File: src/rtl/sensor_gate_sched_pkg.sv
// Shared types and defaults for the sensor-gate scheduler family.
package sensor_sched_pkg;

    localparam int N_DEF        = 10;
    localparam int DWELL_W_DEF  = 8;
    localparam int GAP_DEF      = 2;
    localparam int COINC_TH_DEF = 3;

    // Scheduler FSM states, also exported on the debug port.
    typedef enum logic [1:0] {
        ST_IDLE  = 2'd0,
        ST_ARB   = 2'd1,
        ST_DWELL = 2'd2,
        ST_GAP   = 2'd3
    } sched_state_t;

    // Lane index for the default lane count.
    typedef logic [$clog2(N_DEF)-1:0] lane_idx_t;

endpackage

File: src/rtl/sensor_gate_sched_rr_pick.sv
// Combinational round-robin picker: first set request at index >= ptr,
// wrapping from N-1 back to 0.
module rr_pick_n #(
    parameter int N     = 10,
    parameter int IDX_W = (N > 1) ? $clog2(N) : 1
) (
    input  logic [N-1:0]     req_i,
    input  logic [IDX_W-1:0] ptr_i,
    output logic [IDX_W-1:0] idx_o,
    output logic             found_o
);

    int w_lane;

    // Walk offsets from the farthest to the nearest so the nearest hit wins.
    always_comb begin
        idx_o   = '0;
        found_o = 1'b0;
        w_lane  = 0;
        for (int k = N - 1; k >= 0; k--) begin
            w_lane = int'(ptr_i) + k;
            if (w_lane >= N) begin
                w_lane = w_lane - N;
            end
            if (w_lane < N && req_i[w_lane]) begin
                idx_o   = IDX_W'(w_lane);
                found_o = 1'b1;
            end
        end
    end

endmodule

File: src/rtl/sensor_gate_sched.sv
// Round-robin sensor-gate scheduler: one gate at a time, held for a
// programmable dwell, followed by a fixed guard gap. Also flags when
// enough masked sensors are active at once.
module sensor_gate_sched
    import sensor_sched_pkg::*;
#(
    parameter int N        = N_DEF,
    parameter int DWELL_W  = DWELL_W_DEF,
    parameter int GAP      = GAP_DEF,
    parameter int COINC_TH = COINC_TH_DEF
) (
    input  logic                 clk_i,
    input  logic                 rst_i,
    input  logic                 en_i,
    input  logic [N-1:0]         sensor_i,
    input  logic [N-1:0]         mask_i,
    input  logic [DWELL_W-1:0]   dwell_i,
    input  logic                 done_i,
    output logic [N-1:0]         gate_o,
    output logic                 grant_valid_o,
    output logic [$clog2(N)-1:0] grant_idx_o,
    output logic                 busy_o,
    output logic                 coinc_o,
    output logic [15:0]          grant_cnt_o,
    output sched_state_t         dbg_state_o
);

    localparam int IDX_W = $clog2(N);
    localparam int CNT_W = $clog2(N + 1);
    localparam int GAP_W = (GAP > 0) ? $clog2(GAP + 1) : 1;

    sched_state_t       r_state;
    sched_state_t       w_next;
    logic [N-1:0]       r_gate;
    logic               r_valid;
    logic [IDX_W-1:0]   r_idx;
    logic               r_busy;
    logic               r_coinc;
    logic [15:0]        r_grant_cnt;
    logic [IDX_W-1:0]   r_ptr;
    logic [DWELL_W-1:0] r_cnt;
    logic [GAP_W-1:0]   r_gap;

    logic [N-1:0]       w_req;
    logic [IDX_W-1:0]   w_pick_idx;
    logic               w_found;
    logic               w_release;
    logic [DWELL_W-1:0] w_dwell_eff;
    logic [CNT_W-1:0]   w_active;

    assign w_req       = sensor_i & mask_i;
    assign w_release   = (r_cnt == DWELL_W'(1)) || done_i;
    assign w_dwell_eff = (dwell_i == '0) ? DWELL_W'(1) : dwell_i;

    rr_pick_n #(
        .N     (N),
        .IDX_W (IDX_W)
    ) u_pick (
        .req_i   (w_req),
        .ptr_i   (r_ptr),
        .idx_o   (w_pick_idx),
        .found_o (w_found)
    );

    // Count active masked sensors for the coincidence flag.
    always_comb begin
        w_active = '0;
        for (int i = 0; i < N; i++) begin
            w_active = w_active + CNT_W'(w_req[i]);
        end
    end

    // Next-state logic; dropping enable returns to IDLE from any state.
    always_comb begin
        w_next = r_state;
        case (r_state)
            ST_IDLE: begin
                if (en_i) w_next = ST_ARB;
            end
            ST_ARB: begin
                if (!en_i)        w_next = ST_IDLE;
                else if (w_found) w_next = ST_DWELL;
            end
            ST_DWELL: begin
                if (!en_i)          w_next = ST_IDLE;
                else if (w_release) w_next = (GAP > 0) ? ST_GAP : ST_ARB;
            end
            ST_GAP: begin
                if (!en_i)                     w_next = ST_IDLE;
                else if (r_gap <= GAP_W'(1))   w_next = ST_ARB;
            end
            default: w_next = ST_IDLE;
        endcase
    end

    // State register plus grant, pointer, counters and registered outputs.
    always_ff @(posedge clk_i or posedge rst_i) begin
        if (rst_i) begin
            r_state     <= ST_IDLE;
            r_gate      <= '0;
            r_valid     <= 1'b0;
            r_idx       <= '0;
            r_busy      <= 1'b0;
            r_coinc     <= 1'b0;
            r_grant_cnt <= '0;
            r_ptr       <= '0;
            r_cnt       <= '0;
            r_gap       <= '0;
        end else begin
            r_state <= w_next;
            r_busy  <= (w_next != ST_IDLE);
            r_coinc <= (int'(w_active) >= COINC_TH);
            if (!en_i) begin
                // Pointer and grant count survive a disable.
                r_gate  <= '0;
                r_valid <= 1'b0;
            end else begin
                case (r_state)
                    ST_ARB: begin
                        if (w_found) begin
                            r_gate  <= N'(1) << w_pick_idx;
                            r_valid <= 1'b1;
                            r_idx   <= w_pick_idx;
                            r_cnt   <= w_dwell_eff;
                            if (r_grant_cnt != 16'hFFFF) begin
                                r_grant_cnt <= r_grant_cnt + 16'd1;
                            end
                        end
                    end
                    ST_DWELL: begin
                        if (w_release) begin
                            r_gate  <= '0;
                            r_valid <= 1'b0;
                            r_ptr   <= (r_idx == IDX_W'(N - 1)) ? '0 : r_idx + IDX_W'(1);
                            r_gap   <= GAP_W'(GAP);
                        end else begin
                            r_cnt <= r_cnt - DWELL_W'(1);
                        end
                    end
                    ST_GAP: begin
                        if (r_gap > GAP_W'(1)) begin
                            r_gap <= r_gap - GAP_W'(1);
                        end
                    end
                    default: ;
                endcase
            end
        end
    end

    assign gate_o        = r_gate;
    assign grant_valid_o = r_valid;
    assign grant_idx_o   = r_idx;
    assign busy_o        = r_busy;
    assign coinc_o       = r_coinc;
    assign grant_cnt_o   = r_grant_cnt;
    assign dbg_state_o   = r_state;

endmodule

File: config.mk
export PLATFORM = asap7
export DESIGN_NAME = sensor_gate_sched
export DESIGN_NICKNAME = d
export VERILOG_FILES = /design/src/rtl/sensor_gate_sched_pkg.sv /design/src/rtl/sensor_gate_sched_rr_pick.sv /design/src/rtl/sensor_gate_sched.sv
export SDC_FILE = /design/constraint.sdc
export NUM_CORES = 1
export LEC_CHECK = 0
export BUFFER_PORTS_ARGS = -buffer_cell BUFx2_ASAP7_75t_R
export CORE_MARGIN = 1.2
export CORE_UTILIZATION = 35
export CORNER = BC
export DETAILED_ROUTE_END_ITERATION = 10
export SETUP_SLACK_MARGIN = 10.0
export SLEW_MARGIN = 40
export SYNTH_ARGS = -nofsm -noshare
export SYNTH_HDL_FRONTEND = slang
export SYNTH_SLANG_ARGS = --single-unit
File: constraint.sdc
# times in ps, capacitances in fF
create_clock -name clk_i -period 640 [get_ports clk_i]
set_clock_uncertainty 15 [all_clocks]
set_input_delay 128 -clock clk_i [delete_from_list [all_inputs] [get_ports clk_i]]
set_output_delay 128 -clock clk_i [all_outputs]
set_load 2 [all_outputs]
# Word-level counts from Yosys, hierarchy flattened
# Index checks and enable logic that the tools add are counted.
[classes] n_mux=84 n_reduce_logical=22 n_addsub=32 order_cmp=33 n_shift=1 bitwise=1 n_eq_ne=13
[ops] op="less-than comparator 32 x 5 -> 1 bit, second input constant" n=10
[ops] op="less-than comparator 32 x 6 -> 1 bit, second input constant" n=10
[ops] op="2-to-1 mux 32 bit" n=10
[ops] op="greater-or-equal comparator 32 x 5 -> 1 bit, second input constant" n=9
[ops] op="subtractor 32 x 5 -> 32 bit, second input constant" n=9
[ops] op="2-to-1 mux 4 bit" n=11
[ops] op="binary-select mux 1 bit (select 4 bit)" n=10
[ops] op="2-to-1 mux 1 bit" n=33
[ops] op="2-to-1 mux 10 bit" n=3
[ops] op="adder 4 x 1 -> 4 bit" n=6
[ops] op="2-to-1 mux 8 bit" n=3
[ops] op="adder 4 x 3 -> 5 bit, second input constant" n=4
[ops] op="one-hot mux 10 bit (2 select lines)" n=1
[ops] op="2-to-1 mux 2 bit" n=9
[ops] op="adder 16 x 1 -> 16 bit, second input constant" n=1
[ops] op="!= test 16 bit, second input constant" n=1
[ops] op="one-hot mux 8 bit (2 select lines)" n=1
[ops] op="AND reduction 4 bit" n=3
[ops] op="adder 4 x 2 -> 5 bit, second input constant" n=2
[ops] op="adder 4 x 4 -> 5 bit, second input constant" n=2
[ops] op="bitwise AND 10 bit" n=1
[ops] op="logical AND 1 bit" n=10
[ops] op="<< shifter 1 x 4 -> 10 bit, first input constant" n=1
[ops] op="AND reduction 3 bit" n=3
[ops] op="other kinds (28)" n=33
[word_totals] reg_bits=49 output_inout_bits=35 inputBits=32

# Logic depth before layout (Yosys ltp)
# Gate-level depths: netlist of run 1.
[logic_depth] word_depth=21 depth_mapped=14 ltp_nobuf=10

# Hierarchy
# Synthesis of run 1 repeated with hierarchy kept, for this count alone.
[hier_totals] hier_cells=589 area_unflattened_um2=71.777
[by_module_without_submodules] mod="sensor_gate_sched" area_each_um2=41.845 instances=1 cells_per_inst=301 seq_area_each_um2=18.575
[by_module_without_submodules] mod="rr_pick_n" area_each_um2=29.933 instances=1 cells_per_inst=288 seq_area_each_um2=0.000

# Worst setup path before layout of run 1
# Ideal clock, no wire load.
[synth_timing] path_kind="input to register" startpoint="in sensor_i[4]" endpoint="reg r_cnt[0]" arrival_ps=386.0 setup_ps=14.7 path_stages=13 path_slack_ps=224.3 path_buffers=3 path_cell_list="AND2x2 AO21x1 BUFx6f AO32x1 OR3x1 AO221x1 OR5x1 OA31x2 OA21x2 BUFx6f BUFx12f OAI21x1 OA21x2"
[synth_between] elab_chain_len=17
[synth_lines] element="start, declared" line_no="sensor_gate_sched.sv:15" source="input logic [N-1:0] sensor_i,"
[synth_lines] element="bitwise AND 10 bit (*)" line_no="sensor_gate_sched.sv:51" source="assign w_req = sensor_i & mask_i;"
[synth_lines] element="binary-select mux 1 bit (select 4 bit)" line_no="sensor_gate_sched_rr_pick.sv:25" source="if (w_lane < N && req_i[w_lane]) begin"
[synth_lines] element="2-to-1 mux 1 bit (not written as such) (2 in series)" line_no="sensor_gate_sched_rr_pick.sv:25"
[synth_lines] element="logical AND 1 bit" line_no="sensor_gate_sched_rr_pick.sv:25"
[synth_lines] element="2-to-1 mux 1 bit (9 in series)" line_no="sensor_gate_sched_rr_pick.sv:25"
[synth_lines] element="2-to-1 mux 1 bit (*)" line_no="sensor_gate_sched_rr_pick.sv:25"
[synth_lines] element="!= test 2 x 1 -> 1 bit (no line) (*)"
[synth_lines] element="AND reduction 4 bit (no line) (*)"
[synth_lines] element="end signal, assigned" line_no="sensor_gate_sched.sv:124" source="r_cnt <= w_dwell_eff;"
[synth_lines] element="end signal, assigned" line_no="sensor_gate_sched.sv:137" source="r_cnt <= r_cnt - DWELL_W'(1);"
[synth_lines] element="end, declared" line_no="sensor_gate_sched.sv:41" source="logic [DWELL_W-1:0] r_cnt;"
# Mark *: on every way between the ends. The rest lies on a longest branch, timed or not. The select of a mux whose other input is x is not followed.
# A chain may end at the register's enable or synchronous reset.

# Final worst setup path of run 1
[layout_timing] startpoint="reg r_ptr[2]" endpoint="reg r_gate[0], in the netlist gate_o[0]"
[layout_between] elab_chain_len=21
[layout_lines] element="start, declared" line_no="sensor_gate_sched.sv:40" source="logic [IDX_W-1:0] r_ptr;"
[layout_lines] element="start signal, assigned" line_no="sensor_gate_sched.sv:134" source="r_ptr <= (r_idx == IDX_W'(N - 1)) ? '0 : r_idx + IDX_W'(1);"
[layout_lines] element="parallel branches: the longest is 21 deep, another holds subtractor 32 x 5 -> 32 bit"
[layout_lines] element="end signal, assigned" line_no="sensor_gate_sched.sv:121" source="r_gate <= N'(1) << w_pick_idx;"
[layout_lines] element="end, declared" line_no="sensor_gate_sched.sv:34" source="logic [N-1:0] r_gate;"
# Several ways; the timed one is not identified. The select of a mux whose other input is x is not followed.

==> results.md, run 1 <==
- Top post-synthesis cells by area: DFFASRHQNx1 (26%), AO21x1 (7.1%), AND2x2 (6.5%)
- CTS H-tree lvls: 2
- Detailed Route Iter0 Violations: 148
- # IOs: 67
- Post-Syn Area per Cell: 0.126 um2
- Count leader, synth: AO21x1
- Xor-xnor portion of the synthesized cell area: 0.0454
- Max_slew headroom: 0.621
- Outcome: finished, final reports clean
- Setup crit start kind: flop
- Largest stage delay, worst path: 69 ps
- FF-to-FF End: gate_o[0]$_DFFE_PP0P_
- Routed wire length on M3: 903 um
- Fin Setup TNS: 0 ps
- Hold Path Origin: grant_cnt_o[15]$_DFFE_PP0P_
- Complex-gate fraction of the synthesized area: 0.356
- Drt drc: 0
- Clock sinks: 49
- Yosys top cell area share: 0.259
- Adder-Cell Fraction of Synth Area: 0.0102
- First-pass GRT wire length: 2740 um
- Simple-gate share of the synthesized area: 0.252
- Synth top cells by count: AO21x1 (58), AND2x2 (53), INVx1 (53)
- Post-Syn Instances: 569
- Max cap viols: 0
- Root Buffer: BUFx4
- GRT overflow: 0
- Final period util: 0.702
- Vias in the first global route: 5342
- Tot GR Track Use: 0.0735
- # fillers: 994
- Sequential fraction of the synthesis area: 0.259
- DR vias: 5979
- Hold crit path type: reg2reg
- Lkg Pwr: 44.9 nW
- Setup WS pre-CTS: 177 ps
- Hold worst-path end: grant_cnt_o[15]$_DFFE_PP0P_
- Count of pins over their slew limit: 0
- Number of port buffers: 66
- Max VDD drop: 3.84 mV
- Core Footprint: 200 um2
- Clk slew on worst S/H paths: 21 ps
- DR pass1 iterations: 6
- Hold slack: 24.9 ps
- Final ANT Viol Nets: 0
- R2R cell count: 11
- Yosys reg bits: 49
- P per Cell Area: 15300 nW/um2
- M2 WL: 647 um
- Final WL: 1750 um
- Worst skew pair latency: 44 ps
- Die Area: 279 um2
- R2r setup slk: 191 ps
- Diode count: 0
- Die height: 16.7 um
- Critical path, cell by cell: BUFx3 -> INVx1 -> AND3x1 -> NOR3x1 -> OA221x2 -> AO21x1 -> AO221x1 -> OA31x2 -> NOR3x1 -> NOR3x1 -> AO32x1
- Final hold vios: 0
- Predominant post-synthesis flop cell: DFFASRHQNx1
- RSZ-0062 raised after global routing: no
- Setup bufs post-CTS: 0
- Dpl hpwl: 1350 um
- Layout cell share with drive strength beyond 1: 0.357
- Routability cong.: 0.630
- CP most frequent cell: NOR3x1
- Post-cts resize count: 0
- Longest Clk Path Bufs: 2
- FMAX: 2230 MHz
- Area Growth Syn to Fin: 11.3%
- Synth warn: 1
- Die X: 16.7 um
- Largest family of logic cells by synthesized area: compound AO/OA/AOI/OAI gates
- Yosys top cell by area: DFFASRHQNx1
- CTS tree: built
- Starting Density: 0.358
- Largest net degree at the start of global routing: 50
- Critical Path RT: 665 ps
- WP data arrival: 475 ps
- Crit path time final: 449 ps
- Hold buffers post-CTS: 0
- CP max stage cell: INVx1
- Setup Viol. Count Final: 0
- Crit path kind: reg2reg
- Net total in the final layout: 698
- CP max FO: 27
- Post-synth ARST share: 1.00
- Worst Tran Pin Value: 121 ps
- Wire per inst: 2.27 um
- Mapped cell area: 71.6 um2
- M4 routed WL: 158 um
- Total CTS buffers: 5
- Hold depth: 1
- Post-route setup slack: 191 ps
- Worst setup EP type: flop
- Vias per Instance: 7.76
- RR Startpoint: r_ptr[2]$_DFFE_PP0P_
- Number of unique standard cell types used by synthesis: 43
- Num rows: 52
[registers in the layout, indices dropped and copies added (netlist names)]
signal	cells
grant_cnt_o	16
gate_o	10
r_cnt	8
grant_idx_o	4
r_ptr	4
dbg_state_o	2
r_gap	2
busy_o	1
coinc_o	1
grant_valid_o	1
[routing by layer]
layer | global-route usage | part of all wire
M2 | 0.165 | 0.37
M3 | 0.158 | 0.52
M4 | 0.0149 | 0.091
M5 | 0.0156 | 0.019
M6 | 0 | 0
M7 | 0 | 0
[worst max-delay path: cells and delay by family, from the launching register on]
family                 cells  cell delay [ps]
AO/OA/AOI/OAI              5              144
AND/OR/NAND/NOR            4              134
flip-flops                 1               42
buffers and inverters      2               95
[per-stage QoR]
stage	instances	area [um2]	util	total power, mW
final	770	79.7	0.398	1.22
after global placement	762	79.0	0.395	1.15
after floorplan	617	73.7	-	1.06
after CTS	770	79.7	0.398	1.21
after global routing	770	79.7	0.398	1.26
after detailed placement	762	79.0	0.395	1.15
[cell families (layout without fill, tap and decap cells)]
family | count (synthesis) | in the layout
xor+xnor | 20 | 20
fa+ha+maj | 5 | 5
other cells | 1 | 49
compound gates | 214 | 214
buf+inv | 85 | 134
simple gates | 195 | 195
flops | 49 | 49
[cells in the final DEF, fill, tap and decap left out, types with 16 or more instances in the layout]
cell type / n
OAI21x1: 17
OR3x1: 21
AND3x1: 38
AO32x1: 20
AND2x2: 53
DFFASRHQNx1: 49
BUFx2: 67
NOR2x1: 16
OA211x2: 16
TIEHIx1: 49
OA21x2: 35
AO21x1: 58
NAND2x1: 25
AOI21x1: 18
INVx1: 53
[area by class of cell]
cell class / instances / area, um2 / share of cell area
multi-input cells: 434 / 47.5 / 0.596
clock inverters: 2 / 0.175 / 0.00219
repair buffers: 71 / 5.25 / 0.0658
well taps: 104 / 3.03 / 0.0380
tie cells: 49 / 2.14 / 0.0269
inverters: 55 / 2.46 / 0.0309
flip-flops and latches: 49 / 18.6 / 0.233
clock buffers: 6 / 0.583 / 0.00732
[worst max-delay path by stage]
stage                          from                           to  slack, ps
2_1_floorplan           sensor_i[4]         r_cnt[0]$_DFFE_PP0P_        224
3_3_place_gp            sensor_i[4]  grant_cnt_o[11]$_DFFE_PP0P_        184
3_5_place_dp            sensor_i[6]        gate_o[4]$_DFFE_PP0P_        177
4_1_cts        r_ptr[2]$_DFFE_PP0P_        gate_o[4]$_DFFE_PP0P_        199
5_1_grt        r_ptr[0]$_DFFE_PP0P_        gate_o[1]$_DFFE_PP0P_        181
6_report       r_ptr[2]$_DFFE_PP0P_        gate_o[0]$_DFFE_PP0P_        191
[power by group]
group	internal, mW	switching (mW)	total (mW)
Sequential	0.154	0.0346	0.188
Clock	0.0229	0.0385	0.0614
Combinational	0.427	0.542	0.969
Total	0.604	0.615	1.22
Power figures use the tool's default switching activity.
==> run 2, diff against run 1 <==
- clock period: 640 -> 380 ps (I/O delays scaled with it)
==> run 2 against run 1 <==
Net effect:
- global-route usage increased by 0.25 points
- core utilization increased by 2.3 points
- die area unchanged
- critical path type unchanged
- largest cell class unchanged
==> results.md, run 2 (synthesized netlist as in run 1, its figures left out) <==
- Hold worst-path end: grant_cnt_o[15]$_DFFE_PP0P_ (unchanged)
- Max FFs per register: 16 (unchanged)
- Crit path from: r_ptr[1]$_DFFE_PP0P_ (was r_ptr[2]$_DFFE_PP0P_)
- Die X: 16.7 um (unchanged)
- P per Cell Area: 26300 nW/um2 (was 15300 nW/um2)
- First-pass GRT wire length: 2800 um (was 2740 um)
- Die height: 16.7 um (unchanged)
- CP max FO: 21 (was 27)
- Setup crit start kind: flop (unchanged)
- Final hold vios: 0 (unchanged)
- CTS H-tree lvls: 2 (unchanged)
- Count of pins over their slew limit: 0 (unchanged)
- Area Growth Syn to Fin: 17.7% (was 11.3%)
- Worst setup EP type: flop (unchanged)
- Tot GR Track Use: 0.0760 (was 0.0735)
- Routability cong.: 0.625 (was 0.630)
- WP data arrival: 380 ps (was 475 ps)
- Max VDD drop: 6.64 mV (was 3.84 mV)
- Placed cell count: 796 (was 762)
- R2R cell count: 11 (unchanged)
- Hold Path Origin: grant_cnt_o[15]$_DFFE_PP0P_ (unchanged)
- # IOs: 67 (unchanged)
- Placed inst area: 82.2 um2 (was 79.0 um2)
- DR vias: 6063 (was 5979)
- Largest net degree at the start of global routing: 50 (unchanged)
- Critical path, cell by cell: BUFx6f -> INVx2 -> AND2x2 -> AO32x1 -> AO211x2 -> AO21x1 -> OR5x1 -> OA31x2 -> NAND2x1 -> BUFx3 -> XNOR2x2 (was BUFx3 -> INVx1 -> AND3x1 -> NOR3x1 -> OA221x2 -> AO21x1 -> AO221x1 -> OA31x2 -> NOR3x1 -> NOR3x1 -> AO32x1)
- CTS tree: built (unchanged)
- Critical Path RT: 396 ps (was 665 ps)
- Most frequent cells in the layout: BUFx2 (66), AO21x1 (57), AND2x2 (53) (was BUFx2 (67), AO21x1 (58), INVx1 (53), AND2x2 (53))
- Final non-filler cell area: 84.3 um2 (was 79.7 um2)
- R2r setup slk: 16 ps (was 191 ps)
- GRT overflow: 0 (unchanged)
- Setup Viol. Count Final: 0 (unchanged)
- Num rows: 52 (unchanged)
- Final WL: 1830 um (was 1750 um)
- Dpl hpwl: 1440 um (was 1350 um)
- Crit path time final: 364 ps (was 449 ps)
- Setup WS pre-CTS: 4.79 ps (was 177 ps)
- DR pass1 iterations: 4 (was 6)
- Outcome: finished, final reports clean (unchanged)
- CP max stage cell: DFFASRHQNx1 (was INVx1)
- Vias per Instance: 7.45 (was 7.76)
- Wire per inst: 2.25 um (was 2.27 um)
- Layout cell share with drive strength beyond 1: 0.400 (was 0.357)
- Hold buffers post-CTS: 0 (unchanged)
- Clk slew on worst S/H paths: 21 ps (about the same)
- Number of port buffers: 66 (unchanged)
- Lkg Pwr: 49.1 nW (was 44.9 nW)
- FMAX: 2750 MHz (was 2230 MHz)
- Hold slack: 25.5 ps (was 24.9 ps)
- Net total in the final layout: 742 (was 698)
- Final Util: 0.421 (was 0.398)
- Hold depth: 1 (unchanged)
- Max cap viols: 0 (unchanged)
- Longest Clk Path Bufs: 2 (unchanged)
- Diode count: 0 (unchanged)
- Clock sinks: 49 (unchanged)
- RSZ-0062 raised after global routing: yes (was no)
- Final ANT Viol Nets: 0 (unchanged)
- Commonest non-fill, non-tap cell in the layout: BUFx2 (unchanged)
- Worst skew pair latency: 45 ps (was 44 ps)
- Largest stage delay, worst path: 45 ps (was 69 ps)
- FF-to-FF End: grant_cnt_o[0]$_DFFE_PP0P_ (was gate_o[0]$_DFFE_PP0P_)
- Starting Density: 0.358 (unchanged)
- Die Area: 279 um2 (unchanged)
- Final period util: 0.959 (was 0.702)
- Post-route setup slack: 15.7 ps (was 191 ps)
- Max_slew headroom: 0.629 (was 0.621)
- Core Footprint: 200 um2 (unchanged)
- Root Buffer: BUFx4 (unchanged)
- Non-Filler Instances: 814 (was 770)
- Total power: 2.22 mW (was 1.22 mW)
- Worst Tran Pin Value: 119 ps (was 121 ps)
- Fin Setup TNS: 0 ps (unchanged)
- Detailed Route Iter0 Violations: 160 (was 148)
- Vias in the first global route: 5470 (was 5342)
- Hold crit path type: reg2reg (unchanged)
- Total CTS buffers: 5 (unchanged)
- Drt drc: 0 (unchanged)
- RR Startpoint: r_ptr[1]$_DFFE_PP0P_ (was r_ptr[2]$_DFFE_PP0P_)
- Crit path kind: reg2reg (unchanged)
run 2: timing repair:
item                       4_1_cts  5_1_grt
setup endpoints to repair       10       33
resized for setup                0        9
setup buffers                    5        3
cloned                           0        2
pin swaps                        2        5
run 2: critical path, delay by kind of cell, from the launching register on:
kind                   cells  cell delay, ps
AO/OA/AOI/OAI              4             100
AND/OR/NAND/NOR            3              93
buffers and inverters      3              61
flip-flops                 1              45
XOR/XNOR                   1              21
run 2: area by class of cell:
cell class                 count  area (um2)
clock buffer                   6       0.685
clock inverter                 2       0.160
fill                        1020         116
inverter                      55        2.54
multi-input combinational    435        47.6
sequential                    49        18.6
tap                          104        3.03
tie                           49        2.14
timing repair buffer         114        9.55
run 2: where the power goes:
group          internal [mW]  switching, mW
Sequential             0.259         0.0635
Clock                 0.0466         0.0647
Combinational          0.841          0.945
run 2: worst max path at each step:
stage                                        endpoint  slack, ps  cells past startpoint
final                      grant_cnt_o[0]$_DFFE_PP0P_         16                     11
after global routing       grant_cnt_o[0]$_DFFE_PP0P_         10                     11
after CTS                 grant_cnt_o[11]$_DFFE_PP0P_         10                     12
after detailed placement  grant_cnt_o[11]$_DFFE_PP0P_          5                     12
after global placement    grant_cnt_o[11]$_DFFE_PP0P_          7                     11
after floorplan                  r_cnt[0]$_DFFE_PP0P_         16                     13
run 2: per-layer routing:
layer  vias up  global-route usage  part of all wire  wire length, um
M7           -                   0                 0                0
M6           0                   0                 0                0
M5           0              0.0157             0.017               32
M4          39              0.0135             0.086              157
M3         383               0.165              0.52              948
M2        3337               0.171              0.38              693
M1        2304                   -                 -                -
==> run 3, diff against run 2 <==
- ABC_AREA: unset -> 1
==> run 3 against run 2 <==
Net effect:
- wire length shrank 16%
- cell count grew 9.8%
- critical endpoint is now grant_cnt_o[6]$_DFFE_PP0P_
- register-to-register slack gained 6 ps
- fmax grew 1.6%
- die area grew 3.3%
- sequential share of layout area shrank 0.80 points
- core utilization is essentially flat
- design area grew 3.8%
==> results.md, run 3 <==
- Crit path time final: 358 ps (was 364 ps)
- Hold buffers post-CTS: 0 (unchanged)
- Die X: 17.0 um (was 16.7 um)
- Longest Clk Path Bufs: 2 (unchanged)
- Layout cell share with drive strength beyond 1: 0.298 (was 0.400)
- Most frequent cells in the layout: INVx1 (100), OAI21x1 (82), NOR2x1 (79) (was BUFx2 (66), AO21x1 (57), AND2x2 (53))
- Drt drc: 0 (unchanged)
- Die height: 17.0 um (was 16.7 um)
- Net total in the final layout: 820 (was 742)
- Routed wire length on M3: 765 um (was 948 um)
- Xor-xnor portion of the synthesized cell area: 0.0603 (was 0.0454)
- M4 routed WL: 93 um (was 157 um)
- DR pass1 iterations: 3 (was 4)
- Number of unique standard cell types used by synthesis: 34 (was 43)
- Post-synth ARST share: 1.00 (unchanged)
- Hold slack: 17.7 ps (was 25.5 ps)
- Final hold vios: 0 (unchanged)
- First-pass GRT wire length: 2490 um (was 2800 um)
- Final WL: 1540 um (was 1830 um)
- Core Footprint: 208 um2 (was 200 um2)
- Final non-filler cell area: 87.5 um2 (was 84.3 um2)
- Crit path kind: reg2reg (unchanged)
- Fin Setup TNS: 0 ps (unchanged)
- Critical Path RT: 396 ps (about the same)
- Number of port buffers: 66 (unchanged)
- Final period util: 0.943 (was 0.959)
- Synth top cells by count: INVx1 (101), OAI21x1 (82), NOR2x1 (80) (was AO21x1 (58), AND2x2 (53), INVx1 (53))
- Count leader, synth: INVx1 (was AO21x1)
- Clk slew on worst S/H paths: 22 ps (was 21 ps)
- Count of pins over their slew limit: 0 (unchanged)
- Max cap viols: 0 (unchanged)
- Predominant post-synthesis flop cell: DFFASRHQNx1 (unchanged)
- FMAX: 2790 MHz (was 2750 MHz)
- Die Area: 288 um2 (was 279 um2)
- Non-Filler Instances: 894 (was 814)
- RSZ-0062 raised after global routing: no (was yes)
- Root Buffer: BUFx4 (unchanged)
- Num rows: 53 (was 52)
- Outcome: finished, final reports clean (unchanged)
- Area of the multi-input gates: 49.1 um2 (was 47.6 um2)
- Commonest non-fill, non-tap cell in the layout: INVx1 (was BUFx2)
- Max_slew headroom: 0.590 (was 0.629)
- Yosys top cell by area: DFFASRHQNx1 (unchanged)
- Placed inst area: 84.5 um2 (was 82.2 um2)
- GRT overflow: 0 (unchanged)
- Worst skew pair latency: 45 ps (about the same)
- Starting Density: 0.358 (about the same)
- Worst setup EP type: flop (unchanged)
- CTS H-tree lvls: 2 (unchanged)
- # IOs: 67 (unchanged)
- M2 WL: 628 um (was 693 um)
- Synth warn: 1 (unchanged)
- Yosys top cell area share: 0.250 (was 0.259)
- Post-Syn Instances: 640 (was 569)
- Complex-gate fraction of the synthesized area: 0.292 (was 0.356)
- Tot GR Track Use: 0.0657 (was 0.0760)
- Routability cong.: 0.559 (was 0.625)
- Dpl hpwl: 1260 um (was 1440 um)
- Final ANT Viol Nets: 0 (unchanged)
- CP max FO: 11 (was 21)
- WP data arrival: 374 ps (was 380 ps)
- Clock sinks: 49 (unchanged)
- Setup Viol. Count Final: 0 (unchanged)
- Adder-Cell Fraction of Synth Area: 0.00627 (was 0.0102)
- Wire per inst: 1.72 um (was 2.25 um)
- Max FFs per register: 16 (unchanged)
- Detailed Route Iter0 Violations: 131 (was 160)
- DR vias: 5630 (was 6063)
- Area Growth Syn to Fin: 17.5% (was 17.7%)
- Worst Tran Pin Value: 131 ps (was 119 ps)
- Yosys reg bits: 49 (unchanged)
- Simple-gate share of the synthesized area: 0.300 (was 0.252)
- Seq. cell area: 18.6 um2 (unchanged)
- Sequential fraction of the synthesis area: 0.250 (was 0.259)
- # fillers: 1138 (was 1020)
- Placed cell count: 866 (was 796)
- Setup crit start kind: flop (unchanged)
- Diode count: 0 (unchanged)
- Hold crit path type: in2reg (was reg2reg)
- Largest family of logic cells by synthesized area: simple AND/OR/NAND/NOR gates (was compound AO/OA/AOI/OAI gates)
- Vias per Instance: 6.30 (was 7.45)
- Vias in the first global route: 5163 (was 5470)
- Largest net degree at the start of global routing: 50 (unchanged)
- Top post-synthesis cells by area: DFFASRHQNx1 (25%), OAI21x1 (13%), NOR2x1 (9.4%) (was DFFASRHQNx1 (26%), AO21x1 (7.1%), AND2x2 (6.5%))
- CTS tree: built (unchanged)
- Total CTS buffers: 5 (unchanged)
- Post-Syn Area per Cell: 0.116 um2 (was 0.126 um2)
- Mapped cell area: 74.4 um2 (was 71.6 um2)
[run 3: cell count changes in the layout (fill, tap and decap cells not counted), moves of 14 or more]
cell     change
AO221x1     -14
INVx1       +48
XOR2x2      +21
NAND2x1     +42
NOR2x1      +63
OAI21x1     +65
AOI21x1     +28
OA21x2      -21
OR3x1       -19
AND3x1      -22
AND2x2      -17
AO32x1      -20
OA211x2     -15
[run 3: layout make-up]
class,instances,area share
flip-flops and latches,49,0.212
well taps,106,0.0353
multi-input cells,466,0.562
repair buffers,106,0.0997
tie cells,49,0.0245
clock inverters,3,0.00283
clock buffers,5,0.00583
inverters,110,0.0577
[run 3: repair_timing]
action                     CTS  global route
setup buffers                5            15
setup endpoints to repair   18            32
resized for setup            0             8
pin swaps                    1             1
[run 3: per-layer routing]
metal / up-vias / part of all wire / global-route usage
M1: 2283 / - / -
M2: 3083 / 0.41 / 0.153
M3: 213 / 0.50 / 0.134
M4: 51 / 0.061 / 0.0158
M5: 0 / 0.031 / 0.0155
M6: 0 / 0 / 0
M7: - / 0 / 0
[run 3: critical path: stages (launching register included)]
cell	delay, ps
DFFASRHQNx1	48
BUFx6f	21
XNOR2x2	34
AND2x2	21
NOR2x1	16
OAI21x1	12
OAI21x1	20
INVx2	16
AND2x2	19
NAND3x1	9
NOR2x1	14
NAND2x2	13
NAND2x2	14
NOR2x2	12
INVx3	8
NOR2x2	16
INVx5	15
OAI21x1	11
[run 3: final timing paths]
| kind | depth (start not counted) | slack [ps] | endpoint | from |
|---|---|---|---|---|
| setup / recovery | 17 | 22 | grant_cnt_o[6]$_DFFE_PP0P_ | r_ptr[1]$_DFFE_PP0P_ |
| hold / removal | 1 | 18 | busy_o$_DFF_PP0_ | en_i |
| setup reg to reg | 17 | 22 | grant_cnt_o[6]$_DFFE_PP0P_ | r_ptr[1]$_DFFE_PP0P_ |
| hold reg to reg | 1 | 24 | r_gap[0]$_DFFE_PP0P_ | r_gap[0]$_DFFE_PP0P_ |
| max in group asynchronous | 3 | 272 | gate_o[9]$_DFFE_PP0P_ | rst_i |
| min in group asynchronous | 3 | 44 | coinc_o$_DFF_PP0_ | rst_i |
[run 3: logic make-up after synthesis]
group	count (synthesis)
AO/OA/AOI/OAI	198
XOR/XNOR	28
adder cells (fa/ha/maj)	3
buffers and inverters	124
flip-flops	49
other	1
AND/OR/NAND/NOR	237
[run 3: metrics by stage]
stage / setup slack, ps / utilization
floorplan: 25.9 / -
global placement: 10.0 / 0.407
detailed placement: 9.01 / 0.407
CTS: 11.4 / 0.413
global route: 10.3 / 0.421
finish: 21.6 / 0.421
Power of run 3 is left out: the tool's default activity adds up to more than one toggle a clock period on the data nets, which glitch-free logic cannot reach.
